### config.mk
export PLATFORM = asap7
export DESIGN_NAME = apb_master_ctrl_flat
export DESIGN_NICKNAME = d
export VERILOG_FILES = /design/src/rtl/apb_master_ctrl_if.sv /design/src/rtl/apb_master_ctrl.sv /design/src/flat_wrapper.sv
export SDC_FILE = /design/constraint.sdc
export NUM_CORES = 1
export LEC_CHECK = 0
export BUFFER_PORTS_ARGS = -buffer_cell BUFx2_ASAP7_75t_R
export CAP_MARGIN = 20
export CORE_MARGIN = 1.2
export CORE_UTILIZATION = 53
export CORNER = WC
export DETAILED_ROUTE_END_ITERATION = 10
export PLACE_DENSITY = 0.95
export SYNTH_ARGS = -nofsm -noshare
export SYNTH_HDL_FRONTEND = slang
export SYNTH_SLANG_ARGS = --single-unit
### constraint.sdc
# times in ps, capacitances in fF
create_clock -name PCLK -period 1030 [get_ports PCLK]
set_input_delay 103 -clock PCLK [delete_from_list [all_inputs] [get_ports PCLK]]
set_output_delay 103 -clock PCLK [all_outputs]
set_load 2 [all_outputs]
### src/rtl/apb_master_ctrl_if.sv
// APB4 bus bundle between one requester and one completer.
interface apb_master_ctrl_if #(
  parameter int ADDR_WIDTH = 32,
  parameter int DATA_WIDTH = 32
);
  logic                    PSEL;
  logic                    PENABLE;
  logic                    PWRITE;
  logic [ADDR_WIDTH-1:0]   PADDR;
  logic [DATA_WIDTH-1:0]   PWDATA;
  logic [DATA_WIDTH/8-1:0] PSTRB;
  logic                    PREADY;
  logic                    PSLVERR;
  logic [DATA_WIDTH-1:0]   PRDATA;

  modport master (
    output PSEL, PENABLE, PWRITE, PADDR, PWDATA, PSTRB,
    input  PREADY, PSLVERR, PRDATA
  );

  modport slave (
    input  PSEL, PENABLE, PWRITE, PADDR, PWDATA, PSTRB,
    output PREADY, PSLVERR, PRDATA
  );
endinterface

### src/rtl/apb_master_ctrl.sv
// APB4 requester: one command at a time from a valid/ready port, response held until consumed,
// optional wait-state timeout so a hung completer cannot stall the requester forever.
module apb_master_ctrl #(
  parameter int ADDR_WIDTH     = 32,
  parameter int DATA_WIDTH     = 32,
  parameter int TIMEOUT_CYCLES = 16
) (
  input  logic                    PCLK,
  input  logic                    PRESETn,
  // Handshakes: a command moves when cmd_valid && cmd_ready at PCLK rise, a response is consumed
  // when rsp_valid && rsp_ready at PCLK rise; rsp_* stay stable while rsp_valid && !rsp_ready.
  input  logic                    cmd_valid,
  output logic                    cmd_ready,
  input  logic                    cmd_write,
  input  logic [ADDR_WIDTH-1:0]   cmd_addr,
  input  logic [DATA_WIDTH-1:0]   cmd_wdata,
  input  logic [DATA_WIDTH/8-1:0] cmd_strb,
  output logic                    rsp_valid,
  input  logic                    rsp_ready,
  output logic [DATA_WIDTH-1:0]   rsp_rdata,
  output logic                    rsp_err,
  output logic                    rsp_timeout,
  output logic [1:0]              dbg_state,
  apb_master_ctrl_if.master       apb
);
  localparam int CNT_WIDTH = (TIMEOUT_CYCLES > 0) ? $clog2(TIMEOUT_CYCLES + 1) : 1;
  localparam logic [CNT_WIDTH-1:0] CNT_MAX   = '1;
  localparam logic [CNT_WIDTH-1:0] CNT_LIMIT = CNT_WIDTH'(TIMEOUT_CYCLES);

  typedef enum logic [1:0] {
    IDLE   = 2'd0,
    SETUP  = 2'd1,
    ACCESS = 2'd2
  } state_t;

  state_t               state;
  logic [CNT_WIDTH-1:0] wait_cnt;
  logic [CNT_WIDTH-1:0] wait_next;
  logic                 timeout_hit;

  // Saturating so a disabled timeout never lets the counter wrap.
  assign wait_next   = (wait_cnt == CNT_MAX) ? wait_cnt : wait_cnt + 1'b1;
  assign timeout_hit = (TIMEOUT_CYCLES != 0) && (wait_next == CNT_LIMIT);
  assign cmd_ready   = (state == IDLE) && !rsp_valid;
  assign dbg_state   = state;

  always_ff @(posedge PCLK or negedge PRESETn) begin
    if (!PRESETn) begin
      state       <= IDLE;
      wait_cnt    <= '0;
      apb.PSEL    <= 1'b0;
      apb.PENABLE <= 1'b0;
      apb.PWRITE  <= 1'b0;
      apb.PADDR   <= '0;
      apb.PWDATA  <= '0;
      apb.PSTRB   <= '0;
      rsp_valid   <= 1'b0;
      rsp_rdata   <= '0;
      rsp_err     <= 1'b0;
      rsp_timeout <= 1'b0;
    end else begin
      if (rsp_valid && rsp_ready) begin
        rsp_valid   <= 1'b0;
        rsp_rdata   <= '0;
        rsp_err     <= 1'b0;
        rsp_timeout <= 1'b0;
      end
      case (state)
        IDLE: begin
          if (cmd_valid && cmd_ready) begin
            state       <= SETUP;
            wait_cnt    <= '0;
            apb.PSEL    <= 1'b1;
            apb.PENABLE <= 1'b0;
            apb.PADDR   <= cmd_addr;
            apb.PWRITE  <= cmd_write;
            // Reads keep the previous write data on PWDATA to avoid needless toggling.
            apb.PSTRB   <= cmd_write ? cmd_strb : '0;
            if (cmd_write) apb.PWDATA <= cmd_wdata;
          end
        end
        SETUP: begin
          state       <= ACCESS;
          apb.PENABLE <= 1'b1;
        end
        ACCESS: begin
          if (apb.PREADY) begin
            state       <= IDLE;
            apb.PSEL    <= 1'b0;
            apb.PENABLE <= 1'b0;
            rsp_valid   <= 1'b1;
            rsp_rdata   <= apb.PWRITE ? '0 : apb.PRDATA;
            rsp_err     <= apb.PSLVERR;
            rsp_timeout <= 1'b0;
          end else if (timeout_hit) begin
            state       <= IDLE;
            wait_cnt    <= wait_next;
            apb.PSEL    <= 1'b0;
            apb.PENABLE <= 1'b0;
            rsp_valid   <= 1'b1;
            rsp_rdata   <= '0;
            rsp_err     <= 1'b1;
            rsp_timeout <= 1'b1;
          end else begin
            wait_cnt <= wait_next;
          end
        end
        default: state <= IDLE;
      endcase
    end
  end
endmodule

### src/flat_wrapper.sv
// flat-port wrapper written by rule: the top's interface ports become plain ports
module apb_master_ctrl_flat 
#(
  parameter int ADDR_WIDTH     = 32,
  parameter int DATA_WIDTH     = 32,
  parameter int TIMEOUT_CYCLES = 16
)
  (PCLK, PRESETn, cmd_valid, cmd_ready, cmd_write, cmd_addr, cmd_wdata, cmd_strb, rsp_valid, rsp_ready, rsp_rdata, rsp_err, rsp_timeout, dbg_state, apb_PSEL, apb_PENABLE, apb_PWRITE, apb_PADDR, apb_PWDATA, apb_PSTRB, apb_PREADY, apb_PSLVERR, apb_PRDATA);
  apb_master_ctrl_if #(.ADDR_WIDTH(ADDR_WIDTH), .DATA_WIDTH(DATA_WIDTH)) apb_i ();
  input  logic PCLK;
  input  logic PRESETn;
  input  logic cmd_valid;
  output logic cmd_ready;
  input  logic cmd_write;
  input  logic [ADDR_WIDTH-1:0] cmd_addr;
  input  logic [DATA_WIDTH-1:0] cmd_wdata;
  input  logic [DATA_WIDTH/8-1:0] cmd_strb;
  output logic rsp_valid;
  input  logic rsp_ready;
  output logic [DATA_WIDTH-1:0] rsp_rdata;
  output logic rsp_err;
  output logic rsp_timeout;
  output logic [1:0] dbg_state;
  output wire logic [$bits(apb_i.PSEL)-1:0] apb_PSEL;
  output wire logic [$bits(apb_i.PENABLE)-1:0] apb_PENABLE;
  output wire logic [$bits(apb_i.PWRITE)-1:0] apb_PWRITE;
  output wire logic [$bits(apb_i.PADDR)-1:0] apb_PADDR;
  output wire logic [$bits(apb_i.PWDATA)-1:0] apb_PWDATA;
  output wire logic [$bits(apb_i.PSTRB)-1:0] apb_PSTRB;
  input wire logic [$bits(apb_i.PREADY)-1:0] apb_PREADY;
  input wire logic [$bits(apb_i.PSLVERR)-1:0] apb_PSLVERR;
  input wire logic [$bits(apb_i.PRDATA)-1:0] apb_PRDATA;
  assign apb_PSEL = apb_i.PSEL;
  assign apb_PENABLE = apb_i.PENABLE;
  assign apb_PWRITE = apb_i.PWRITE;
  assign apb_PADDR = apb_i.PADDR;
  assign apb_PWDATA = apb_i.PWDATA;
  assign apb_PSTRB = apb_i.PSTRB;
  assign apb_i.PREADY = apb_PREADY;
  assign apb_i.PSLVERR = apb_PSLVERR;
  assign apb_i.PRDATA = apb_PRDATA;
  apb_master_ctrl #(.ADDR_WIDTH(ADDR_WIDTH), .DATA_WIDTH(DATA_WIDTH), .TIMEOUT_CYCLES(TIMEOUT_CYCLES)) u_core (.PCLK(PCLK), .PRESETn(PRESETn), .cmd_valid(cmd_valid), .cmd_ready(cmd_ready), .cmd_write(cmd_write), .cmd_addr(cmd_addr), .cmd_wdata(cmd_wdata), .cmd_strb(cmd_strb), .rsp_valid(rsp_valid), .rsp_ready(rsp_ready), .rsp_rdata(rsp_rdata), .rsp_err(rsp_err), .rsp_timeout(rsp_timeout), .dbg_state(dbg_state), .apb(apb_i));
endmodule
==> Yosys cells after proc, flatten, opt, wreduce, memory -nomap -nowiden <==
Cells that the tools add are included.
{ "word_totals": {"register_bits": 113, "latch_bits": 0, "ram_bits": 0, "romBits": 0, "inputBits": 107, "output_inout_bits": 109, "n_memories": 0} }
{ "classes": {"n_addsub": 1, "n_mul": 0, "div_mod_pow": 0, "order_cmp": 0, "eq_ne": 7, "shifts": 0, "muxes": 32, "n_bitwise": 0, "n_reduce_logical": 13} }
{ "ops": {"columns": ["operator", "n"], "rows": [
  ["$mux 32", 5],
  ["$mux 1", 16],
  ["$mux 5", 3],
  ["$reduce_and 3->1", 4],
  ["$eq 5x5->1 const B", 2],
  ["$pmux 5 s2", 1],
  ["$mux 2", 3],
  ["$pmux 2 s3", 1],
  ["$add 5x1->5 const B", 1],
  ["$mux 4", 1],
  ["$ne 2x2->1 const B", 2],
  ["$reduce_and 2->1", 2],
  ["$logic_and 1x1->1", 3],
  ["$ne 3x2->1 const B", 1],
  ["$pmux 1 s3", 1],
  ["$reduce_bool 3->1", 1],
  ["$eq 2x1->1 const B", 1],
  ["$eq 2x2->1 const B", 1],
  ["$logic_not 2->1", 1],
  ["$pmux 1 s2", 1],
  ["$reduce_bool 2->1", 1],
  ["$logic_not 1->1", 1]
]} }

==> Depth between registers and ports, before layout <==
Gate-level depths: netlist (run 1).
{ "logic_depth": {"word_depth": 6, "ltp_mapped": 8, "depth_no_buf": 6} }

==> Worst setup path before layout (run 1) <==
Ideal clock, no wire load.
{ "synth_timing": {"kind": "register to register", "start": "register u_core.state[0] (netlist: u_core.dbg_state[0])", "end": "register u_core.wait_cnt[0]", "setup_ps": 36.3, "arrival_ps": 348.3, "required_ps": 993.7, "slack_ps": 645.3, "stages_incl_launch_ff": 9, "path_buffers": 3, "cell_sequence": "DFFASRHQNx1 > AND3x1 > BUFx6f > NAND2x2 > INVx3 > BUFx6f > BUFx6f > OR3x1 > NAND2x1"} }
{ "synth_via": {"elab_chain_cells": 5, "elab_cells_between_ends": 9, "classes_between": "eq/ne (3); mux (1); reduce/logical (5)"} }
{ "synth_lines": {"columns": ["item", "line", "rtl"], "rows": [
  ["from (decl)", "apb_master_ctrl.sv:36", "state_t state;"],
  ["from (signal assigned)", "apb_master_ctrl.sv:49", "state <= IDLE;"],
  ["from (signal assigned)", "apb_master_ctrl.sv:71", "state <= SETUP;"],
  ["from (signal assigned)", "apb_master_ctrl.sv:83", "state <= ACCESS;"],
  ["$logic_not 2->1", "apb_master_ctrl.sv:44", "assign cmd_ready = (state == IDLE) && !rsp_valid;"],
  ["$logic_and 1x1->1", "apb_master_ctrl.sv:44", null],
  ["named net cmd_ready", "flat_wrapper.sv:13", "output logic cmd_ready;"],
  ["$logic_and 1x1->1", "apb_master_ctrl.sv:70", "if (cmd_valid && cmd_ready) begin"],
  ["$ne 2x2->1 (no source line)", null, null],
  ["$reduce_and 3->1 (no source line)", null, null],
  ["to (signal assigned)", "apb_master_ctrl.sv:97", "wait_cnt <= wait_next;"],
  ["to (signal assigned)", "apb_master_ctrl.sv:105", "wait_cnt <= wait_next;"],
  ["to (decl)", "apb_master_ctrl.sv:37", "logic [CNT_WIDTH-1:0] wait_cnt;"]
]} }
The timed path passes the listed nets, and every way through them passes these cells.
A chain may end at the register's enable or synchronous reset.

==> Worst setup path in the final report (run 1) <==
{ "layout_timing": {"start": "register u_core.state[0] (netlist: u_core.dbg_state[0])", "end": "register, netlist name u_core.apb.PWDATA[4]"} }
{ "layout_via": {"elab_chain_cells": 4} }
{ "layout_lines": {"columns": ["item", "line"], "rows": [
  ["$logic_not 2->1 (*)", "apb_master_ctrl.sv:44, apb_master_ctrl.sv:68"],
  ["$logic_and 1x1->1", "apb_master_ctrl.sv:44"],
  ["$logic_and 1x1->1", "apb_master_ctrl.sv:70"],
  ["$reduce_and 3->1 (no source line) (*)", null]
]} }
Every way passes the cells marked *; elsewhere a longest branch is shown, timed or not.

==> results.sh, run 1 <==
export IMPL_status="finished clean"
export IMPL_hold_viol_final=0
export IMPL_tns_ps=0
export IMPL_dr_first_iter_drc_count=244
export IMPL_hold_depth=2
export IMPL_reg2reg_depth=6
export IMPL_crit_chain="AND3x1 > NAND2x2 > INVx3 > BUFx2 > AND3x1 > AO21x1"
export IMPL_areaGrowthSynthToFinish_pct=31.08
export IMPL_post_dp_cell_area_sq_um=91.24
export IMPL_rows=43
export IMPL_setup_viol=0
export IMPL_fmax_mhz=1875
export IMPL_maxCapViolCount=0
export IMPL_overflow=0
export IMPL_min_delay_start="rsp_ready"
export IMPL_cts_root_buf="BUFx4"
export IMPL_cp_top_family="buffers and inverters"
export IMPL_slew_headroom=0.07305
export IMPL_totalPowerFinal_w=0.0004874
export IMPL_cp_buffers_inverters=2
export IMPL_stdcell_area_sq_um=96.29
export IMPL_vias=5579
export IMPL_syn_mean_instance_area_sq_um=0.1469
export IMPL_critPathLaunchType="flop"
export IMPL_h_tree_depth=4
export IMPL_critPathCaptureType="flop"
export IMPL_place_gp_congestion=0.5437
export IMPL_ys_warn_count=1
export IMPL_synthCells=500
export IMPL_crit_path_top_delay_cell="BUFx2"
export IMPL_synth_main_ff_cell="DFFASRHQNx1"
export IMPL_setup_worst_path_class="reg2reg"
export IMPL_cts_tree="done"
export IMPL_holdPathEnd="u_core.rsp_valid$_DFF_PN0_"
export IMPL_synth_common_cells="DFFASRHQNx1, INVx1, AO21x1"
export IMPL_drt_wl_total_mm=1.676
export IMPL_synthArstFlopShare=1.000
export IMPL_pin_count=216
export IMPL_die_height_um=14.17
export IMPL_coreArea_sq_um=136.0
export IMPL_grt_setup_unrepaired="no"
export IMPL_synthTopCellsByArea="DFFASRHQNx1, AO21x1, INVx1"
export IMPL_die_width_um=14.17
export IMPL_wl_per_cell_um=1.890
export IMPL_syn_cell_area_sq_um=73.45
export IMPL_io_buffers=215
export IMPL_critPathRequiredTime_ps=1117
export IMPL_yosysTopAreaCell="DFFASRHQNx1"
export IMPL_crit_top_cell="AND3x1"
export IMPL_path_clk_slew_ps=21
export IMPL_hold_class="in2reg"
export IMPL_finalCritPeriodShare=0.5178
export IMPL_dr_pass1_iters=4
export IMPL_final_nets=895
export IMPL_drv_slew=0
export IMPL_worstReg2RegEnd="u_core.apb.PWDATA[4]$_DFFE_PN0P_"
export IMPL_yosysUniqueCellTypes=28
export IMPL_final_core_util=0.7077
export IMPL_grt_max_degree=75
export IMPL_crit_arrival_ps=620
export IMPL_fillCellCount=645
export IMPL_clock_skew_ps=7.648
export IMPL_yosysSeqAreaShare=0.5832
export IMPL_ctsResizeCount=0
export IMPL_synth_top_area_frac=0.5832
export IMPL_worst_pin_slew_ps=296.6
export IMPL_ff_latch_area_sq_um=42.84
export IMPL_slowest_delay_ps=129
export IMPL_cts_hold_fix_buffers=1
export IMPL_die_area_sq_um=200.8
export IMPL_antenna_cells=0
export IMPL_ff2ff_setup_slack_ps=497
export IMPL_cts_buffers=17
export IMPL_cts_sinks=113
export IMPL_p_leak_nw=919.1
export IMPL_cts_setup_buffers=0
export IMPL_ir_worst_vdd_v=0.002387
export IMPL_multi_input_area_sq_um=19.68
export IMPL_grt_pass1_wl_mm=2.591
export IMPL_ys_ff_latch=113
export IMPL_start_util=0.5399
export IMPL_clockBufferDepth=2
export IMPL_clk_latency_ps=121
export IMPL_remaining_drc_errors=0
export IMPL_period_needed_ps=533.4
export IMPL_power_density_nw_per_um2=5062
export IMPL_grt_usage=0.1024
export IMPL_hold_slack_ps=7.096
export IMPL_avgViaCountPerCell=6.290
export IMPL_critPathMaxFanout=42
export IMPL_drtAntennaViolNets=0
export IMPL_dp_hpwl_mm=1.255
export IMPL_grt_pass1_vias=5358
export IMPL_timing_rr_start="u_core.dbg_state[0]$_DFFE_PN0P_"
export IMPL_final_layout_size_suffix_gt1_frac=0.3770
==> per-stage QoR <==
step / std cells / worst slack (ps)
after global routing: 887 / 480.1
after detailed placement: 854 / 512.1
after global placement: 854 / 521.9
after floorplan: 612 / 645.3
final: 887 / 496.6
after CTS: 887 / 507.0
==> cells in the final DEF (no fill, tap or decap), types with 6 or more instances in the layout <==
cell,synthesis,layout
AND2x2,33,33
AND3x1,38,38
AO21x1,69,69
AO32x1,32,32
BUFx10,0,18
BUFx2,22,220
DFFASRHQNx1,113,113
INVx1,113,113
INVx4,0,6
OAI21x1,6,6
TIEHIx1,1,113
==> power breakdown <==
part	switching [W]	internal (W)
Clock	0.0000439	0.0000671
Combinational	0.000112	0.0000917
Sequential	0.0000149	0.000156
Total	0.000171	0.000315
==> logic make-up after synthesis <==
family	synth area share
compound gates	0.1618
buf+inv	0.1483
flops	0.5832
other cells	0.0005955
simple gates	0.1062
==> area by class of cell <==
type	count	area share
Inverter	116	0.05345
Multi-Input combinational cell	206	0.2044
Timing Repair Buffer	221	0.1682
Clock buffer	21	0.04179
Sequential cell	113	0.4449
Clock inverter	11	0.009843
Tie cell	113	0.05133
Tap cell	86	0.02604
==> worst max path at each step <==
stage,start,to,cells past startpoint
floorplan,u_core.dbg_state[0]$_DFFE_PN0P_,u_core.wait_cnt[0]$_DFFE_PN0P_,8
global placement,u_core.dbg_state[0]$_DFFE_PN0P_,u_core.apb.PWDATA[2]$_DFFE_PN0P_,6
detailed placement,u_core.dbg_state[0]$_DFFE_PN0P_,u_core.apb.PWDATA[4]$_DFFE_PN0P_,6
CTS,u_core.dbg_state[0]$_DFFE_PN0P_,u_core.apb.PWDATA[4]$_DFFE_PN0P_,6
global route,u_core.dbg_state[0]$_DFFE_PN0P_,u_core.apb.PWDATA[4]$_DFFE_PN0P_,6
finish,u_core.dbg_state[0]$_DFFE_PN0P_,u_core.apb.PWDATA[4]$_DFFE_PN0P_,6
==> registers in the layout, summed over array words and instances (netlist names) <==
| register | flops |
|---|---|
| u_core.apb.PWRITE | 1 |
| u_core.rsp_valid | 1 |
| u_core.dbg_state | 2 |
| u_core.rsp_timeout | 1 |
| u_core.apb.PENABLE | 1 |
| u_core.apb.PADDR | 32 |
| u_core.rsp_err | 1 |
| u_core.apb.PWDATA | 32 |
| u_core.wait_cnt | 5 |
| u_core.apb.PSTRB | 4 |
| u_core.apb.PSEL | 1 |
| u_core.rsp_rdata | 32 |
==> layer usage <==
metal / share of wire / vias up / track usage / wire [um]
M7: 0 / - / 0 / 0
M6: 0 / 0 / 0 / 0
M5: 0.057 / 0 / 0.03924 / 95
M4: 0.21 / 105 / 0.07442 / 350
M3: 0.44 / 580 / 0.1882 / 739
M2: 0.29 / 2864 / 0.2090 / 489
M1: - / 2030 / - / -
Note: power is estimated with default switching activity, not from simulation.
==> inputs of run 2 (changes only) <==
--- a/config.mk
+++ b/config.mk
@@ -5,13 +5,14 @@
 export SDC_FILE = /design/constraint.sdc
 export NUM_CORES = 1
 export LEC_CHECK = 0
+export ABC_AREA = 1
 export BUFFER_PORTS_ARGS = -buffer_cell BUFx2_ASAP7_75t_R
 export CAP_MARGIN = 20
 export CORE_MARGIN = 1.2
-export CORE_UTILIZATION = 53
+export CORE_UTILIZATION = 47
 export CORNER = WC
 export DETAILED_ROUTE_END_ITERATION = 10
-export PLACE_DENSITY = 0.95
+export PLACE_DENSITY = 0.89
 export SYNTH_ARGS = -nofsm -noshare
 export SYNTH_HDL_FRONTEND = slang
 export SYNTH_SLANG_ARGS = --single-unit
==> constraint.sdc (replaced) <==
# times in ps, capacitances in fF
create_clock -name PCLK -period 450 [get_ports PCLK]
set_input_delay 45 -clock PCLK [delete_from_list [all_inputs] [get_ports PCLK]]
set_output_delay 45 -clock PCLK [all_outputs]
set_load 2 [all_outputs]
==> run 2 against run 1 <==
Effect of this change: sequential share of layout area is 9.4 points lower; synthesized cell count up 7.6%; via count increased by 28%; clock-buffer cell count increased by 7; die area rose by 17%; area after synthesis rose by 6.9%; critical path depth is 4 lower; flip-flop and latch count stayed put; clock power up 140%; global-route usage rose by 1.0 points; critical path type is now reg2out; largest power group unchanged.
==> results.sh, run 2 <==
export IMPL_syn_cell_area_sq_um=78.53
export IMPL_stdcell_area_sq_um=122.2
export IMPL_place_gp_congestion=0.5791
export IMPL_dr_first_iter_drc_count=200
export IMPL_critPathLaunchType="flop"
export IMPL_status="finished clean"
export IMPL_yosysMostFrequentCell="INVx1"
export IMPL_post_place_ws_ps=53.45
export IMPL_drtAntennaViolNets=0
export IMPL_setup_worst_path_class="reg2out"
export IMPL_critPathCaptureType="output port"
export IMPL_yosysSeqAreaShare=0.5455
export IMPL_coreArea_sq_um=163.1
export IMPL_hold_class="in2reg"
export IMPL_drt_wl_total_mm=2.232
export IMPL_antenna_cells=0
export IMPL_pin_count=216
export IMPL_power_density_nw_per_um2=10270
export IMPL_fmax_mhz=2392
export IMPL_synth_main_ff_cell="DFFASRHQNx1"
export IMPL_critPathMaxFanout=15
export IMPL_wl_m4_um=243
export IMPL_drt_m2_wl_um=644
export IMPL_dp_hpwl_mm=1.336
export IMPL_setup_viol=0
export IMPL_synthCells=538
export IMPL_cts_root_buf="BUFx4"
export IMPL_synth_top_area_frac=0.5455
export IMPL_remaining_drc_errors=0
export IMPL_synthTopCellsByArea="DFFASRHQNx1, INVx1, AO21x1"
export IMPL_clk_latency_ps=120
export IMPL_grt_pass1_vias=6847
export IMPL_clockBufferDepth=2
export IMPL_start_util=0.4815
export IMPL_crit_arrival_ps=373
export IMPL_final_layout_size_suffix_gt1_frac=0.4870
export IMPL_grt_pass1_wl_mm=3.334
export IMPL_path_clk_slew_ps=20
export IMPL_finalCritPeriodShare=0.9289
export IMPL_worst_pin_slew_ps=202.3
export IMPL_largestRegisters="u_core.apb.PADDR x32, u_core.apb.PWDATA x32, u_core.rsp_rdata x32"
export IMPL_ir_worst_vdd_v=0.003660
export IMPL_grt_setup_unrepaired="no"
export IMPL_avgViaCountPerCell=5.931
export IMPL_areaGrowthSynthToFinish_pct=55.59
export IMPL_vias=7159
export IMPL_synthArstFlopShare=1.000
export IMPL_final_core_util=0.7492
export IMPL_period_needed_ps=418.0
export IMPL_slew_headroom=0.3679
export IMPL_setup_ws_ps=31.99
export IMPL_yosysUniqueCellTypes=26
export IMPL_ys_ff_latch=113
export IMPL_yosysTopAreaCell="DFFASRHQNx1"
export IMPL_cts_sinks=113
export IMPL_io_buffers=215
export IMPL_h_tree_depth=4
export IMPL_rows=47
export IMPL_die_height_um=15.33
export IMPL_ys_warn_count=1
export IMPL_tns_ps=0
export IMPL_maxCapViolCount=0
export IMPL_cts_buffers=17
export IMPL_critPathRequiredTime_ps=405
export IMPL_grt_usage=0.1129
export IMPL_cts_tree="done"
export IMPL_timing_rr_start="u_core.dbg_state[1]$_DFFE_PN0P_"
export IMPL_layout_common_cells="BUFx2, INVx1, DFFASRHQNx1, TIEHIx1, AO21x1"
export IMPL_min_delay_start="apb_PRDATA[27]"
export IMPL_layout_commonest_cell="BUFx2"
export IMPL_post_dp_cell_area_sq_um=99.71
export IMPL_die_area_sq_um=234.9
export IMPL_syn_mean_instance_area_sq_um=0.1460
export IMPL_clock_skew_ps=6.778
export IMPL_grt_max_degree=58
export IMPL_final_nets=1209
export IMPL_die_width_um=15.33
export IMPL_wl_per_cell_um=1.849
export IMPL_drv_slew=0
export IMPL_p_leak_nw=1256
export IMPL_synth_common_cells="INVx1, DFFASRHQNx1, AO21x1"
export IMPL_hold_viol_final=0
export IMPL_startpoint="u_core.rsp_valid$_DFF_PN0_"
export IMPL_overflow=0
export IMPL_dr_pass1_iters=4
export IMPL_wl_m3_mm=1.175
-- run 2: changes by cell type in the layout (fill, tap and decap cells not counted), moves of 31 or more --
| cell | delta |
|---|---|
| OAI21x1 | +31 |
| NAND2x1 | +34 |
| INVx1 | +33 |
| OAI22x1 | +32 |
| BUFx2 | +234 |
| AO32x1 | -32 |
| AND3x1 | -38 |
-- run 2: per-layer routing --
layer	vias to the layer above	part of all wire	GRT usage
M7	-	0	0
M6	0	0	0
M5	0	0.076	0.05615
M4	164	0.11	0.03493
M3	610	0.53	0.2436
M2	3732	0.29	0.2166
M1	2653	-	-
-- run 2: cells by family after synthesis --
kind of cell,count (synthesis),synth area share
AO/OA/AOI/OAI,151,0.2096
XOR/XNOR,2,0.004085
buffers and inverters,178,0.1283
flip-flops,113,0.5455
other,1,0.0005570
AND/OR/NAND/NOR,93,0.1120
-- run 2: metrics by stage --
step,hold slack [ps],instances,total power [W]
global placement,75.62,942,0.0009372
global route,0.3839,1207,0.001296
floorplan,16.75,650,0.0007879
detailed placement,76.36,942,0.0009464
CTS,-45.60,1168,0.001241
finish,3.880,1207,0.001254
-- run 2: power breakdown --
part / switching [W] / total (W) / internal (W)
clock network: 0.0000903 / 0.000270 / 0.000180
registers: 0.0000611 / 0.000425 / 0.000364
logic: 0.000292 / 0.000559 / 0.000266
total: 0.000444 / 0.00125 / 0.000809
-- run 2: layout make-up --
class	instances	area, sq um
Clock inverter	2	0.1604
Tie cell	113	4.943
Inverter	149	6.576
Sequential cell	113	42.84
Fill cell	629	40.91
Clock buffer	28	5.074
Timing Repair Buffer	462	34.28
Tap cell	94	2.741
Multi-Input combinational cell	246	25.57
-- run 2: what timing repair did --
item                      in CTS  in global routing
hold buffers                 196                 39
hold endpoints to repair     164                 89
setup buffers                  0                  0
-- run 2: path summary, 6_finish.rpt --
path / end / slack (ps) / cells after the start
worst max-delay path: rsp_valid / 32 / 2
worst min-delay path: u_core.rsp_rdata[27]$_DFF_PN0_ / 4 / 5
worst max register to register: u_core.apb.PADDR[29]$_DFFE_PN0P_ / 36 / 5
worst min register to register: u_core.apb.PWDATA[25]$_DFFE_PN0P_ / 82 / 1
max in group asynchronous: u_core.apb.PWDATA[10]$_DFFE_PN0P_ / 369 / 4
min in group asynchronous: u_core.apb.PADDR[10]$_DFFE_PN0P_ / 6 / 4
-- run 2: critical path: stages, from the launching register on --
cell,delay (ps)
DFFASRHQNx1,126
INVx2,71
BUFx2,53
==> inputs of run 3 (changes only) <==
--- a/config.mk
+++ b/config.mk
@@ -8,7 +8,7 @@
 export ABC_AREA = 1
 export BUFFER_PORTS_ARGS = -buffer_cell BUFx2_ASAP7_75t_R
 export CAP_MARGIN = 20
-export CORE_MARGIN = 1.2
+export CORE_MARGIN = 1
 export CORE_UTILIZATION = 47
 export CORNER = WC
 export DETAILED_ROUTE_END_ITERATION = 10
==> run 3 against run 2 <==
Effect of this change: power is essentially flat; setup slack worse by 17 ps; routed wire length shrank 0.18%; sequential power about the same; flip-flop and latch count is the same; global-route usage is 0.33 points higher; sequential share of layout area decreased by 0.26 points; register-to-register slack better by 4 ps; first-iteration DRC count decreased by 3.0%; worst hold slack lost 0.21 ps; clock power about the same; final cell count up 1.2%; critical path type unchanged; critical endpoint unchanged.
==> results.sh, run 3 (same netlist as run 2, synthesis figures left out) <==
export IMPL_setup_viol=0
export IMPL_wl_m3_mm=1.177
export IMPL_grt_max_degree=64
export IMPL_layout_common_cells="BUFx2, INVx1, DFFASRHQNx1, TIEHIx1, AO21x1"
export IMPL_period_needed_ps=435.3
export IMPL_dp_hpwl_mm=1.263
export IMPL_cts_root_buf="BUFx4"
export IMPL_power_frac_comb=0.447
export IMPL_layout_commonest_cell="BUFx2"
export IMPL_finalCritPeriodShare=0.9673
export IMPL_avgViaCountPerCell=5.844
export IMPL_worst_pin_slew_ps=194.3
export IMPL_die_height_um=14.93
export IMPL_clock_power_share=0.214
export IMPL_wl_per_cell_um=1.823
export IMPL_fmax_mhz=2297
export IMPL_clockBufferDepth=2
export IMPL_drv_slew=0
export IMPL_drt_wl_total_mm=2.228
export IMPL_cts_tree="done"
export IMPL_dr_first_iter_drc_count=194
export IMPL_setup_worst_path_class="reg2out"
export IMPL_antenna_cells=0
export IMPL_slew_headroom=0.3928
export IMPL_grt_pass1_vias=6883
export IMPL_start_util=0.4815
export IMPL_clock_skew_ps=7.858
export IMPL_pin_count=216
export IMPL_largestRegisters="u_core.apb.PADDR x32, u_core.apb.PWDATA x32, u_core.rsp_rdata x32"
export IMPL_grt_usage=0.1162
export IMPL_dr_pass1_iters=4
export IMPL_drtAntennaViolNets=0
export IMPL_final_layout_size_suffix_gt1_frac=0.4929
export IMPL_p_leak_nw=1266
export IMPL_die_width_um=14.93
export IMPL_grt_pass1_wl_mm=3.312
export IMPL_maxCapViolCount=0
export IMPL_critPathMaxFanout=36
export IMPL_status="finished clean"
export IMPL_p_sw_w=0.0004578
export IMPL_final_nets=1222
export IMPL_hold_slack_ps=3.673
export IMPL_cts_sinks=113
export IMPL_drt_m2_wl_um=641
export IMPL_switching_share=0.3648
export IMPL_crit_arrival_ps=390
export IMPL_h_tree_depth=4
export IMPL_areaGrowthSynthToFinish_pct=56.76
export IMPL_hold_class="in2reg"
export IMPL_routed_top_layer="M5"
export IMPL_fillCellCount=644
export IMPL_wl_m4_um=227
export IMPL_hold_viol_final=0
export IMPL_remaining_drc_errors=0
export IMPL_vias=7141
export IMPL_ir_worst_vdd_v=0.003732
export IMPL_totalPowerFinal_w=0.001255
export IMPL_critPathRequiredTime_ps=405
export IMPL_path_clk_slew_ps=21
export IMPL_tns_ps=0
export IMPL_intPower_w=0.0007957
export IMPL_io_buffers=215
export IMPL_clk_latency_ps=122
export IMPL_critPathLaunchType="flop"
export IMPL_coreArea_sq_um=163.1
export IMPL_place_gp_congestion=0.5723
export IMPL_rows=47
export IMPL_power_density_nw_per_um2=10190
export IMPL_cts_buffers=17
export IMPL_critPathCaptureType="output port"
export IMPL_p_seq_frac=0.339
export IMPL_overflow=0
export IMPL_die_area_sq_um=222.8
-- run 3: cell count changes in the layout (fill, tap and decap cells not counted), moves of 2 or more --
cell	previous run	this run
INVx3	2	6
INVx5	0	2
BUFx8	6	2
BUFx5	4	2
BUFx2	454	464
-- run 3: worst max-delay path: stages, from the launching register on --
cell and delay [ps]:
DFFASRHQNx1 120, INVx1 40, BUFx6f 56, BUFx2 48
-- run 3: worst paths after layout --
check	startpoint	end	slack, ps	cells after the start
max	u_core.rsp_valid$_DFF_PN0_	rsp_valid	15	3
min	apb_PREADY	u_core.rsp_timeout$_DFF_PN0_	4	5
max reg2reg	u_core.dbg_state[0]$_DFFE_PN0P_	u_core.apb.PSTRB[0]$_DFFE_PN0P_	40	5
min reg2reg	u_core.apb.PWDATA[3]$_DFFE_PN0P_	u_core.apb.PWDATA[3]$_DFFE_PN0P_	82	1
max in group asynchronous	PRESETn	u_core.apb.PADDR[20]$_DFFE_PN0P_	347	5
min in group asynchronous	PRESETn	u_core.apb.PWDATA[14]$_DFFE_PN0P_	28	5
-- run 3: cell type report --
| type | count | area [sq um] | area share |
|---|---|---|---|
| flip-flops and latches | 113 | 42.84 | 0.3480 |
| inverters | 149 | 6.561 | 0.05330 |
| tie cells | 113 | 4.943 | 0.04015 |
| repair buffers | 475 | 35.23 | 0.2862 |
| multi-input cells | 246 | 25.57 | 0.2077 |
| well taps | 94 | 2.741 | 0.02227 |
| clock buffers | 22 | 4.359 | 0.03541 |
| clock inverters | 10 | 0.8602 | 0.006988 |
-- run 3: per-layer routing --
metal | GRT usage | vias up
M1 | - | 2680
M2 | 0.2150 | 3720
M3 | 0.2493 | 578
M4 | 0.04159 | 163
M5 | 0.06264 | 0
M6 | 0 | 0
M7 | 0 | -
-- run 3: per-stage QoR --
stage	worst slack, ps	util	cell area [sq um]	std cells
detailed placement	55.41	0.6100	99.49	940
CTS	5.328	0.7294	119.0	1167
floorplan	107.3	-	83.43	650
global placement	60.29	0.6100	99.49	940
finish	14.70	0.7548	123.1	1222
global route	-1.990	0.7548	123.1	1222
-- run 3: power groups by stage --
stage                     combinational [W]  clock (W)  sequential (W)
after floorplan                    0.000370          0        0.000418
after global placement             0.000510          0        0.000423
final                              0.000561   0.000268        0.000425
after detailed placement           0.000515          0        0.000426
after global routing               0.000589   0.000280        0.000430
after CTS                          0.000541   0.000270        0.000422
-- run 3: timing repair --
| item | in CTS | in global routing |
|---|---|---|
| endpoints found under the setup margin | 1 | 1 |
| endpoints found under the hold margin | 167 | 99 |
| gates resized for setup | 3 | 1 |
| setup buffers | 0 | 1 |
| hold buffers | 195 | 54 |
| pin swaps | 0 | 0 |
